### config.mk
export PLATFORM = asap7
export DESIGN_NAME = shadow_rc_sched
export DESIGN_NICKNAME = d
export VERILOG_FILES = /design/src/rtl/shadow_rc_sched.sv
export SDC_FILE = /design/constraint.sdc
export NUM_CORES = 1
export LEC_CHECK = 0
export ABC_CLOCK_PERIOD_IN_PS = 237
export BUFFER_PORTS_ARGS = -buffer_cell BUFx2_ASAP7_75t_R
export CAP_MARGIN = 20
export CORE_ASPECT_RATIO = 2
export CORE_MARGIN = 1.2
export CORE_UTILIZATION = 43
export CORNER = TC
export CTS_CLUSTER_SIZE = 10
export DETAILED_ROUTE_END_ITERATION = 16
export MAX_ROUTING_LAYER = M5
export PLACE_DENSITY = 0.79
export SYNTH_ARGS = -nofsm -noshare
export SYNTH_HDL_FRONTEND = slang
export SYNTH_SLANG_ARGS = --single-unit
### constraint.sdc
# times in ps, capacitances in fF
create_clock -name clk -period 237 [get_ports clk]
set_input_delay 11.85 -clock clk [delete_from_list [all_inputs] [get_ports clk]]
set_output_delay 11.85 -clock clk [all_outputs]
set_load 2 [all_outputs]
### src/rtl/shadow_rc_sched.sv
// Round-constant scheduler for the Shadow-512 permutation: presents one step's
// per-bundle xtime constants per handshake and pulses done after the last step.
module shadow_rc_sched #(
    parameter int          NSTEPS   = 12,
    parameter int          NBUNDLES = 4,
    parameter logic [31:0] RC_INIT  = 32'h0000_0001,
    localparam int         SW       = (NSTEPS > 1) ? $clog2(NSTEPS) : 1
) (
    input  logic                     clk,
    input  logic                     rst_n,
    input  logic                     start,
    input  logic                     abort,
    output logic                     busy,
    output logic                     rc_valid,
    input  logic                     rc_ready,
    output logic [SW-1:0]            rc_step,
    output logic                     rc_last,
    output logic [32*NBUNDLES-1:0]   rc_out,
    output logic                     done
);

    typedef enum logic [1:0] {
        IDLE = 2'd0,
        RUN  = 2'd1,
        DONE = 2'd2
    } state_t;

    localparam logic [SW-1:0] LAST_STEP = SW'(NSTEPS - 1);

    state_t        state;
    logic [31:0]   w;
    logic [SW-1:0] step;
    logic          busy_q;
    logic          valid_q;
    logic          done_q;
    logic          xfer;

    function automatic logic [31:0] xtime(input logic [31:0] x);
        return {x[30:0], 1'b0} ^ {23'b0, x[31], 7'b0, x[31]};
    endfunction

    // slot[b] = xtime^b(w); the extra tail entry is the next step's state.
    logic [31:0] slot [NBUNDLES+1];
    assign slot[0] = w;

    for (genvar b = 0; b < NBUNDLES; b++) begin : g_chain
        assign slot[b+1]         = xtime(slot[b]);
        assign rc_out[32*b +: 32] = valid_q ? slot[b] : 32'd0;
    end

    assign xfer     = valid_q & rc_ready;
    assign busy     = busy_q;
    assign rc_valid = valid_q;
    assign done     = done_q;
    assign rc_step  = step;
    assign rc_last  = valid_q & (step == LAST_STEP);

    // NOTE: every register here uses non-blocking assignment so all state
    // updates see the same pre-edge values regardless of statement order.
    always_ff @(posedge clk) begin
        if (!rst_n) begin
            state   <= IDLE;
            w       <= 32'd0;
            step    <= '0;
            busy_q  <= 1'b0;
            valid_q <= 1'b0;
            done_q  <= 1'b0;
        end else if (abort) begin
            // Abort wins over start, a pending transfer and the done pulse.
            state   <= IDLE;
            w       <= 32'd0;
            step    <= '0;
            busy_q  <= 1'b0;
            valid_q <= 1'b0;
            done_q  <= 1'b0;
        end else begin
            case (state)
                IDLE: begin
                    if (start) begin
                        state   <= RUN;
                        w       <= RC_INIT;
                        step    <= '0;
                        busy_q  <= 1'b1;
                        valid_q <= 1'b1;
                    end
                end
                RUN: begin
                    if (xfer) begin
                        if (step == LAST_STEP) begin
                            state   <= DONE;
                            valid_q <= 1'b0;
                            done_q  <= 1'b1;
                        end else begin
                            step <= step + SW'(1);
                            w    <= slot[NBUNDLES];
                        end
                    end
                end
                DONE: begin
                    state  <= IDLE;
                    w      <= 32'd0;
                    step   <= '0;
                    busy_q <= 1'b0;
                    done_q <= 1'b0;
                end
                default: begin
                    state   <= IDLE;
                    w       <= 32'd0;
                    step    <= '0;
                    busy_q  <= 1'b0;
                    valid_q <= 1'b0;
                    done_q  <= 1'b0;
                end
            endcase
        end
    end

endmodule
=== Yosys cells after proc, flatten, opt, wreduce, memory -nomap -nowiden ===
Index checks and enable logic that the tools add are counted.

* Output and inout bits: 136
* Memories: 0
* Word-level logic and storage cells: 55
* Memory bits (writable): 0
* Latch bits: 0
* Flip-flop bits (word level): 41
* Input port bits: 5
* Bits in read-only memories: 0

* Reductions and logical operators: 7
* Eq/ne operators: 7
* Mux-type cells: 24
* Shifts and indexed selects: 0
* Multipliers: 0
* $add $sub $neg: 1
* Magnitude comparators: 0
* Div/mod/pow operators: 0
* Bitwise gates (word level): 10

{| class="wikitable"
|+ Operator list
! operator !! count
|-
| two-way mux 32 bit || 7
|-
| bitwise XOR 32 x 9 -> 32 bit || 4
|-
| one-hot mux 32 bit (2 select lines) || 1
|-
| two-way mux 4 bit || 3
|-
| AND reduction 3 bit || 3
|-
| != test 2 bit, second input constant || 4
|-
| one-hot mux 4 bit (2 select lines) || 1
|-
| two-way mux 2 bit || 3
|-
| two-way mux 1 bit || 5
|-
| adder 4 x 1 -> 4 bit, second input constant || 1
|-
| == test 4 bit, second input constant || 1
|-
| inverter 1 bit || 4
|-
| one-hot mux 1 bit (2 select lines) || 2
|-
| one-hot mux 2 bit (2 select lines) || 1
|-
| AND reduction 4 bit || 1
|-
| one-hot mux 1 bit (3 select lines) || 1
|-
| bitwise AND 1 bit || 2
|-
| == test 2 x 1 -> 1 bit, second input constant || 1
|-
| == test 2 bit, second input constant || 1
|-
| zero test 2 bit || 1
|-
| AND reduction 2 bit || 1
|-
| OR reduction 2 bit || 1
|}

=== Depth between registers and ports, before layout ===
Gate-level depths: netlist of run 1.

* Depth in word-level cells: 7
* Mapped depth: 7
* Mapped depth without buffers: 4

=== Worst setup path before layout of run 1 ===
No wires, ideal clock.

* Kind: reg2reg
* From: register step[0], in the netlist rc_step[0]
* To: register w[8]
* Data required time: 215.5 ps
* Cell stages (with the launch flop): 7
* Library setup time: 21.5 ps
* Clock period less this slack: 257.1 ps
* Arrival time: 235.6 ps
* Path buffers: 2
* Path slack: -20.1 ps
* Path through: DFFHQNx1 -> NOR2x1 -> AND3x2 -> OR5x1 -> BUFx2 -> BUFx4 -> OAI22x1

* Word-level cells in the longest chain between the ends: 3

{| class="wikitable"
|+ RTL lines
! item !! line !! text
|-
| start, declared || 32 || <nowiki>logic [SW-1:0] step;</nowiki>
|-
| start signal, assigned || 94 || <nowiki>step <= step + SW'(1);</nowiki>
|-
| == test 4 bit || 89 || <nowiki>if (step == LAST_STEP) begin</nowiki>
|-
| != test 2 bit (no line) || n/a ||
|-
| AND reduction 3 bit (no line) || n/a ||
|-
| end signal, assigned || 95 || <nowiki>w <= slot[NBUNDLES];</nowiki>
|-
| end, declared || 31 || <nowiki>logic [31:0] w;</nowiki>
|}

No other way between the ends.
A chain may end at the register's enable or synchronous reset.

=== Worst setup path in the final report of run 1 ===
* From: register step[1], in the netlist rc_step[1]
* To: register w[17]

The elaborated chain is that of the path after synthesis.

==> results of run 1 <==
[synthesized netlist by cell type (all sizes together)]
cell	number
OR3	6
OR4	4
AND5	1
AND2	2
AND3	3
OAI22	31
AND4	2
OA211	3
OA33	2
AO21	3
OR2	1
INV	14
NAND2	5
AOI211	1
AOI221	1
OAI21	3
OA21	1
OR5	1
XNOR2	4
DFFHQN	41
BUF	106
AOI21	3
AO211	1
NOR2	36
AO221	1
[repair_timing]
item / in CTS / in global routing
hold buffers: 3 / 0
cloned: 3 / 2
setup endpoints to repair: 152 / 143
pin swaps: 3 / 3
setup buffers: 2 / 1
endpoints found under the hold margin: 5 / 0
resized for setup: 56 / 127
[flip-flops by register name, summed over array words and instances (netlist names)]
name / count
w: 32
rc_step: 4
state: 2
busy: 1
done: 1
rc_valid: 1
[how the worst max path moves through the flow]
| stage | slack (ps) | depth (start not counted) | from | end |
|---|---|---|---|---|
| final | -9 | 5 | rc_step[1]$_SDFFE_PP0P_ | w[17]$_SDFFE_PP0P_ |
| after global routing | -15 | 5 | rc_step[1]$_SDFFE_PP0P_ | w[17]$_SDFFE_PP0P_ |
| after CTS | -8 | 5 | rc_step[1]$_SDFFE_PP0P_ | rc_last |
| after global placement | -0.7 | 5 | rc_step[1]$_SDFFE_PP0P_ | w[9]$_SDFFE_PP0P_ |
| after floorplan | -17 | 6 | rc_step[0]$_SDFFE_PP0P_ | w[10]$_SDFFE_PP0P_ |
| after detailed placement | -3 | 5 | rc_step[1]$_SDFFE_PP0P_ | w[9]$_SDFFE_PP0P_ |
[logic make-up after synthesis]
| logic type | Yosys count |
|---|---|
| flops | 41 |
| buf+inv | 120 |
| compound gates | 50 |
| simple gates | 61 |
| xor+xnor | 4 |
[final cells by class]
cell class                 count  area [um2]
clock buffer                   7        1.06
clock inverter                 1      0.0729
fill                         386        29.2
inverter                      14       0.656
multi-input combinational    115        15.1
sequential                    41        12.0
tap                           92        2.68
timing repair buffer         168        17.0
[power breakdown]
| part | internal, mW | switching, mW | total, mW |
|---|---|---|---|
| Combinational | 0.0149 | 0.0213 | 0.0363 |
| Sequential | 0.204 | 0.00102 | 0.206 |
| Clock | 0.0895 | 0.0685 | 0.158 |
| Total | 0.309 | 0.0909 | 0.400 |
[layer usage]
metal,track usage,up-vias
M1,-,968
M2,0.124,1267
M3,0.157,191
M4,0.0180,83
M5,0.0435,0
M6,-,0
M7,-,-
[tightest hold or removal path, delay by kind of cell]
kind                   cells  cell delay, ps
AO/OA/AOI/OAI              1              10
buffers and inverters      2              32
AND/OR/NAND/NOR            1              24
[through the flow]
step,power (mW),setup TNS [ps]
floorplan,0.235,-462
global placement,0.238,-1.16
detailed placement,0.238,-35.6
CTS,0.399,-188
global route,0.408,-773
finish,0.400,-209
==> qor.yml, run 1 <==
timing:
  holdWs_ps: 6.86
  unrepaired_setup_endpoints_after_global_routing: "true"
  timing.final.crit_share: 1.04
  worstMarginPinSlew_ps: 65.8
  finalSetupViolCount: 48
  maxSlewHeadroom: 0.794
  timing.clock.skew_ps: 3.01
  final.setup.worst_slack_ps: -8.94
  period_needed_ps: 246
  fin_hold_viols: 0
  slew_viol_final: 0
  max_clock_freq_mhz: 4070
placed_design:
  hpwl_um: 626
  port_buffers: 140
  pre_cts_ws_ps: -3.41
  placed_cells_incl_taps: 419
  finalWeightedCongestion: 0.525
  cell_area_after_placement_um2: 40.5
cells_and_area:
  antennaDiodeCount: 0
  final_core_util: 0.625
  final-instance-count-excl-fill: 438
  final_nets: 350
  area.growth.synth_to_final_pct: 41.8
  drive_above_1_share: 0.673
  layout_common_cells: "BUFx3_ASAP7_75t_R, DFFHQNx1_ASAP7_75t_R, BUFx2_ASAP7_75t_R, NOR2x2_ASAP7_75t_R, OAI22x1_ASAP7_75t_R"
  design_area_um2: 48.6
  layout.cells.most_common: "BUFx3_ASAP7_75t_R"
worst_setup_path:
  worstPathRequired_ps: 279
  combined_buffer_and_inverter_count_along_the_critical_path: 1
  worstReg2RegStart: "rc_step[1]$_SDFFE_PP0P_"
  cpMaxStageDelayCell: "DFFHQNx1_ASAP7_75t_R"
  crit_path_max_fanout: 7
  crit_end_category: "flop"
  cpLargestDelayFamily: "simple AND/OR/NAND/NOR gates"
  timing.critical_path.arrival_ps: 288
  crit_chain: "OR2x2 > OR3x2 > AO221x2 > BUFx6f > OAI22x1"
  timing.critical_path.from_type: "flop"
  crit_type: "reg -> reg"
  ff2ff_path_depth: 5
  regToRegEndpoint: "w[17]$_SDFFE_PP0P_"
  rrSetupSlack_ps: -9
  critical_path.max_stage_delay_ps: 66
route:
  drc: 0
  num_vias: 2509
  drt_first_iter_violations: 13
  antenna_violating_nets_post_route: 0
  postRouteWirelength_um: 839
  drt-wirelength-per-cell_um: 1.92
  route.m4.wl_um: 53
  post_drt_via_cell_ratio: 5.73
  m2Wirelength_um: 253
  m3_length_um: 465
  top_signal_layer_used: "M5"
  drt_pass1_iterations: 2
run_status:
  failed_checks: "setup timing"
  outcome: "finished, violations left"
clock_tree:
  clk_pin_slew_worst_paths_ps: 24
  h-tree-depth: 2
  worst_skew_pair.late_latency_ps: 56
  cts_buffers: 5
  cts-root-buf: "BUFx4_ASAP7_75t_R"
  cts_tree: "done"
  cts_sinks: 41
  clk_path_buf_depth: 2
power_and_ir_drop:
  leakagePower_nw: 60.8
  power.ir.vdd_worst_uv: 3610
  p_per_area_mw_per_mm2: 8230
synthesis:
  ys_top_cells_by_area: "DFFHQNx1_ASAP7_75t_R, BUFx2_ASAP7_75t_R, OAI22x1_ASAP7_75t_R, NOR2x1_ASAP7_75t_R, BUFx12f_ASAP7_75t_R"
  mappedNetlistArea_um2: 34.3
  synthesis.area_per_instance_um2: 0.124
  synth_simple_gate_area_share: 0.162
  synth_comb_area_leader: "buffers and inverters"
  post_synth_num_cell_types: 35
  synth_sequential_area_ratio: 0.349
  flop_and_latch_count_out_of_synthesis: 41
  synth_compound_area_frac: 0.204
  yosysTopAreaCellShare: 0.349
  synth_warnings: 1
  synth_fp_nets: 281
  synth_xor_xnor_area_share: 0.0187
  yosys.area.top_type: "DFFHQNx1_ASAP7_75t_R"
  syn_inst_count: 276
  fraction_of_the_mapped_netlist_area_in_adder_cells: 0
floorplanning:
  chip_width_um: 8.71
  floorplan.io_pins: 141
  die_h_um: 15.0
  coreArea_um2: 77.8
  num_rows: 46
  initial_utilization: 0.440
  fp.dieArea_um2: 131
global_route:
  grt_start_max_net_pins: 18
  grtUsageTotal: 0.0922
  grt_pass1_vias: 2400
  grt_overflow: 0
  wire_length_of_the_first_global_routing_pass_mm: 1.18
worst_hold_path:
  hp-start: "rc_ready"
  worstHoldPathType: "in -> reg"
  hold_path_depth: 4
  hold_path_end: "done$_SDFFE_PP0P_"
job:
  max_cap_viol_count: 0
Power figures use the tool's default switching activity.
==> run 2, diff against run 1 <==
- SKIP_LAST_GASP: not set -> 1
==> run 2 against run 1 <==
Effect of this change:
- the run still ends with setup timing unresolved
- fmax shrank 0.24%
- power is essentially flat
- final area shrank 1.5%
- clock power is essentially flat
- cell count is the same
- critical endpoint unchanged
- highest routed layer unchanged
==> qor.yml, run 2 (same netlist as run 1, synthesis figures left out) <==
worst_hold_path:
  worstHoldPathType: "in -> reg"
  hold_path_depth: 4
power_and_ir_drop:
  swShare: 0.227
  design_power_total_mw: 0.400
  sequential_power_share: 0.514
  p_int_mw: 0.309
  p_switching_mw: 0.0909
  p_per_area_mw_per_mm2: 8350
  pwr-share-clk: 0.395
  power.ir.vdd_worst_uv: 3600
  leakagePower_nw: 57.5
  pwr-share-comb: 0.091
floorplanning:
  fp.dieArea_um2: 131
  initial_utilization: 0.440
  die_h_um: 15.0
  coreArea_um2: 77.8
  floorplan.io_pins: 141
  num_rows: 46
  chip_width_um: 8.71
route:
  num_vias: 2492
  drc: 0
  drt_first_iter_violations: 14
  drt-wirelength-per-cell_um: 1.89
  antenna_violating_nets_post_route: 0
  drt_pass1_iterations: 3
  postRouteWirelength_um: 830
  post_drt_via_cell_ratio: 5.69
cells_and_area:
  registers.top_by_ff_count: "w"
  antennaDiodeCount: 0
  final-instance-count-excl-fill: 438
  final_nets: 350
  largest_reg_flops: 32
  layout_common_cells: "BUFx2_ASAP7_75t_R, BUFx3_ASAP7_75t_R, DFFHQNx1_ASAP7_75t_R, NOR2x2_ASAP7_75t_R, OAI22x1_ASAP7_75t_R"
  nFillCells: 396
  drive_above_1_share: 0.673
  area.growth.synth_to_final_pct: 39.7
  layout.cells.most_common: "BUFx2_ASAP7_75t_R"
placed_design:
  placed_cells_incl_taps: 419
  finalWeightedCongestion: 0.525
  pre_cts_ws_ps: -3.41
  hpwl_um: 626
  port_buffers: 140
timing:
  worstMarginPinSlew_ps: 66.1
  finalSetupViolCount: 49
  fin_hold_viols: 0
  maxSlewHeadroom: 0.793
  timing.final.crit_share: 1.04
  unrepaired_setup_endpoints_after_global_routing: "true"
  timing.clock.skew_ps: 2.78
  max_clock_freq_mhz: 4060
  period_needed_ps: 247
  final.setup.worst_slack_ps: -9.53
  slew_viol_final: 0
clock_tree:
  h-tree-depth: 2
  cts_tree: "done"
  cts_buffers: 5
  cts-root-buf: "BUFx4_ASAP7_75t_R"
  clk_path_buf_depth: 2
  worst_skew_pair.late_latency_ps: 56
  cts_sinks: 41
  clk_pin_slew_worst_paths_ps: 24
job:
  max_cap_viol_count: 0
worst_setup_path:
  worstReg2RegStart: "rc_step[1]$_SDFFE_PP0P_"
  worst_setup_path_endpoint: "w[17]$_SDFFE_PP0P_"
  timing.critical_path.from_type: "flop"
  regToRegEndpoint: "w[17]$_SDFFE_PP0P_"
  crit_type: "reg -> reg"
  timing.critical_path.arrival_ps: 288
  crit_path_max_fanout: 7
  critical_path.startpoint: "rc_step[1]$_SDFFE_PP0P_"
  crit_end_category: "flop"
  worstPathRequired_ps: 279
  rrSetupSlack_ps: -10
  ff2ff_path_depth: 5
run_status:
  failed_checks: "setup timing"
  outcome: "finished, violations left"
global_route:
  grt_start_max_net_pins: 18
  grtUsageTotal: 0.0922
  wire_length_of_the_first_global_routing_pass_mm: 1.18
  grt_overflow: 0
  grt_pass1_vias: 2400
[run 2: changes by cell type in the layout (fill, tap and decap cells not counted)]
cell	change
BUFx2_ASAP7_75t_R	+50
BUFx3_ASAP7_75t_R	-50
[run 2: how the worst min path moves through the flow]
stage,from,to,slack (ps)
5_1_grt,abort,rc_step[1]$_SDFFE_PP0P_,7
6_report,rc_ready,done$_SDFFE_PP0P_,6
3_5_place_dp,done$_SDFFE_PP0P_,done$_SDFFE_PP0P_,54
3_3_place_gp,abort,rc_step[1]$_SDFFE_PP0P_,53
2_1_floorplan,abort,rc_step[1]$_SDFFE_PP0P_,24
4_1_cts,abort,rc_step[1]$_SDFFE_PP0P_,6
[run 2: metrics by stage]
step / utilization / setup TNS [ps] / instance area, um2 / hold WS, ps
floorplan: - / -462 / 34.3 / 23.7
global placement: 0.520 / -1.16 / 40.5 / 52.8
detailed placement: 0.520 / -35.6 / 40.5 / 53.6
CTS: 0.577 / -189 / 44.9 / 5.77
global route: 0.615 / -830 / 47.9 / 7.28
finish: 0.615 / -228 / 47.9 / 6.37
[run 2: power by group through the flow]
stage | clock network, mW | registers (mW) | logic (mW)
floorplan | 0 | 0.214 | 0.0211
global placement | 0 | 0.214 | 0.0235
detailed placement | 0 | 0.214 | 0.0237
CTS | 0.160 | 0.206 | 0.0328
global route | 0.165 | 0.206 | 0.0376
finish | 0.158 | 0.206 | 0.0362
[run 2: repair_timing]
item	CTS	global route
endpoints found under the hold margin	5	0
pin swaps	2	4
hold buffers	3	0
setup endpoints to repair	152	143
gates resized for setup	56	77
setup buffers	2	1
gates cloned	3	2
[run 2: critical path: stages, from the launching register on]
cell	delay, ps
DFFHQNx1_ASAP7_75t_R	66
OR2x2_ASAP7_75t_R	31
OR3x2_ASAP7_75t_R	39
AO221x2_ASAP7_75t_R	50
BUFx6f_ASAP7_75t_R	30
OAI22x1_ASAP7_75t_R	15
[run 2: area by class of cell]
cell class	count	area, um2	share of cell area
Sequential cell	41	12.0	0.250
Inverter	14	0.656	0.0137
Clock inverter	1	0.0729	0.00152
Clock buffer	7	1.06	0.0222
Timing Repair Buffer	168	16.3	0.340
Multi-Input combinational cell	115	15.1	0.316
Tap cell	92	2.68	0.0560
[run 2: metal layers]
| metal | global-route usage | wire length, um | vias up |
|---|---|---|---|
| M7 | - | 0 | - |
| M6 | - | 0 | 0 |
| M4 | 0.0180 | 50 | 81 |
| M2 | 0.124 | 255 | 1259 |
| M5 | 0.0435 | 69 | 0 |
| M3 | 0.157 | 453 | 184 |
| M1 | - | - | 968 |
==> run 3, diff against run 2 <==
- CORE_UTILIZATION: 43 -> 40
- PLACE_DENSITY: 0.79 -> 0.74
==> run 3 against run 2 <==
Effect of this change:
- the flow still finishes with violations (setup timing)
- combinational power is 6.9% lower
- die area is 5.9% higher
- power is 9.5% lower
- flip-flop and latch count stayed put
- critical path type unchanged
- sequential power hardly changed
- setup slack better by 4.8 ps
- global-route usage is 0.62 points lower
- hold slack better by 2.3 ps
- clock power is 22% lower
- core utilization is 3.9 points lower
- final area is 0.97% lower
- largest power group unchanged
==> qor.yml, run 3 (same netlist as run 1, synthesis figures left out) <==
route:
  drt_pass1_iterations: 2
  num_vias: 2495
  drt-wirelength-per-cell_um: 1.83
  antenna_violating_nets_post_route: 0
  postRouteWirelength_um: 800
  drc: 0
  post_drt_via_cell_ratio: 5.70
  drt_first_iter_violations: 20
power_and_ir_drop:
  swShare: 0.239
  power.ir.vdd_worst_uv: 3070
  pwr-share-clk: 0.339
  sequential_power_share: 0.568
  leakagePower_nw: 56.1
  p_int_mw: 0.275
  p_switching_mw: 0.0866
  pwr-share-comb: 0.093
  p_per_area_mw_per_mm2: 7630
timing:
  slew_viol_final: 0
  timing.clock.skew_ps: 3.23
  period_needed_ps: 242
  final.setup.tns_ps: -108
  unrepaired_setup_endpoints_after_global_routing: "true"
  timing.final.crit_share: 1.02
  worstMarginPinSlew_ps: 67.4
  final.setup.worst_slack_ps: -4.72
  finalSetupViolCount: 44
  fin_hold_viols: 0
  maxSlewHeadroom: 0.790
  max_clock_freq_mhz: 4140
run_status:
  failed_checks: "setup timing"
  outcome: "finished, violations left"
placed_design:
  pre_cts_ws_ps: 0.981
  hpwl_um: 651
  finalWeightedCongestion: 0.530
  port_buffers: 140
  cell_area_after_placement_um2: 40.6
worst_setup_path:
  worstReg2RegStart: "rc_step[0]$_SDFFE_PP0P_"
  ff2ff_path_depth: 5
  cpLargestDelayFamily: "simple AND/OR/NAND/NOR gates"
  crit_end_category: "flop"
  timing.critical_path.from_type: "flop"
  rrSetupSlack_ps: -5
  cpMaxStageDelayCell: "DFFHQNx1_ASAP7_75t_R"
  worst-path-stages: 5
  timing.critical_path.arrival_ps: 282
  crit_chain: "OR2x2 > OR3x2 > AO221x2 > BUFx6f > OAI22x1"
  critical_path.startpoint: "rc_step[0]$_SDFFE_PP0P_"
  combined_buffer_and_inverter_count_along_the_critical_path: 1
  worst_setup_path_endpoint: "w[30]$_SDFFE_PP0P_"
  crit_type: "reg -> reg"
  critical_path.max_stage_delay_ps: 62
  regToRegEndpoint: "w[30]$_SDFFE_PP0P_"
  worstPathRequired_ps: 277
  crit_path_max_fanout: 13
global_route:
  grtUsageTotal: 0.0860
  wire_length_of_the_first_global_routing_pass_mm: 1.18
  grt_overflow: 0
  grt_start_max_net_pins: 26
  grt_pass1_vias: 2382
worst_hold_path:
  hp-start: "rc_ready"
  worstHoldPathType: "in -> reg"
cells_and_area:
  final_nets: 349
  antennaDiodeCount: 0
  final_core_util: 0.576
  layout.cells.most_common: "BUFx2_ASAP7_75t_R"
  layout_common_cells: "BUFx2_ASAP7_75t_R, DFFHQNx1_ASAP7_75t_R, BUFx6f_ASAP7_75t_R, NOR2x2_ASAP7_75t_R, OAI22x1_ASAP7_75t_R"
  area.growth.synth_to_final_pct: 38.3
  nFillCells: 416
  registers.top_by_ff_count: "w"
  largest_reg_flops: 32
  drive_above_1_share: 0.683
  design_area_um2: 47.4
floorplanning:
  chip_width_um: 8.94
  initial_utilization: 0.417
  fp.dieArea_um2: 139
  die_h_um: 15.5
  coreArea_um2: 82.2
  num_rows: 47
  floorplan.io_pins: 141
clock_tree:
  cts_sinks: 41
  cts_tree: "done"
  h-tree-depth: 2
  cts-root-buf: "BUFx4_ASAP7_75t_R"
  worst_skew_pair.late_latency_ps: 56
  clk_path_buf_depth: 2
  clk_pin_slew_worst_paths_ps: 23
  cts_buffers: 5
job:
  max_cap_viol_count: 0
[run 3: cell types whose count changed in the layout (fill, tap and decap cells not counted), sizes merged]
| cell | delta |
|---|---|
| BUF | -2 |
[run 3: layer usage]
layer,track usage,wire [um]
M2,0.109,228
M3,0.144,428
M4,0.0259,77
M5,0.0417,65
M6,-,0
M7,-,0
[run 3: per-stage QoR]
stage	cells	power (mW)	hold slack, ps
after global placement	421	0.238	52.6
after global routing	438	0.370	6.94
after floorplan	276	0.235	23.7
final	438	0.362	8.68
after detailed placement	421	0.238	53.5
after CTS	434	0.359	5.75
[run 3: cell type report]
class,instances,area [um2],area share
multi-input combinational,115,15.3,0.323
clock buffer,6,0.714,0.0151
timing repair buffer,167,15.9,0.336
sequential,41,12.0,0.253
clock inverter,1,0.0729,0.00154
tap,94,2.74,0.0578
inverter,14,0.671,0.0141
[run 3: worst min-delay path by stage]
stage | to | slack [ps] | depth (start not counted)
4_1_cts | done$_SDFFE_PP0P_ | 6 | 4
3_3_place_gp | rc_step[1]$_SDFFE_PP0P_ | 53 | 3
3_5_place_dp | busy$_SDFFE_PP0P_ | 53 | 1
2_1_floorplan | rc_step[1]$_SDFFE_PP0P_ | 24 | 2
6_report | done$_SDFFE_PP0P_ | 9 | 4
5_1_grt | rc_step[1]$_SDFFE_PP0P_ | 7 | 4
[run 3: power by group through the flow]
stage / Clock (mW) / Sequential, mW / Combinational, mW
global placement: 0 / 0.214 / 0.0235
global route: 0.130 / 0.206 / 0.0349
CTS: 0.125 / 0.206 / 0.0284
finish: 0.123 / 0.206 / 0.0337
detailed placement: 0 / 0.214 / 0.0236
floorplan: 0 / 0.214 / 0.0211
[run 3: timing repair]
action | CTS | global route
hold endpoints to repair | 5 | 0
hold buffers | 3 | 0
gates resized for setup | 30 | 93
gates cloned | 0 | 3
pin swaps | 8 | 5
setup endpoints to repair | 93 | 158
setup buffers | 3 | 1
[run 3: worst reg2reg max path: stages, from the launching register on]
cell and delay (ps):
DFFHQNx1_ASAP7_75t_R 62, OR2x2_ASAP7_75t_R 31, OR3x2_ASAP7_75t_R 36, AO221x2_ASAP7_75t_R 47, BUFx6f_ASAP7_75t_R 33, OAI22x1_ASAP7_75t_R 18
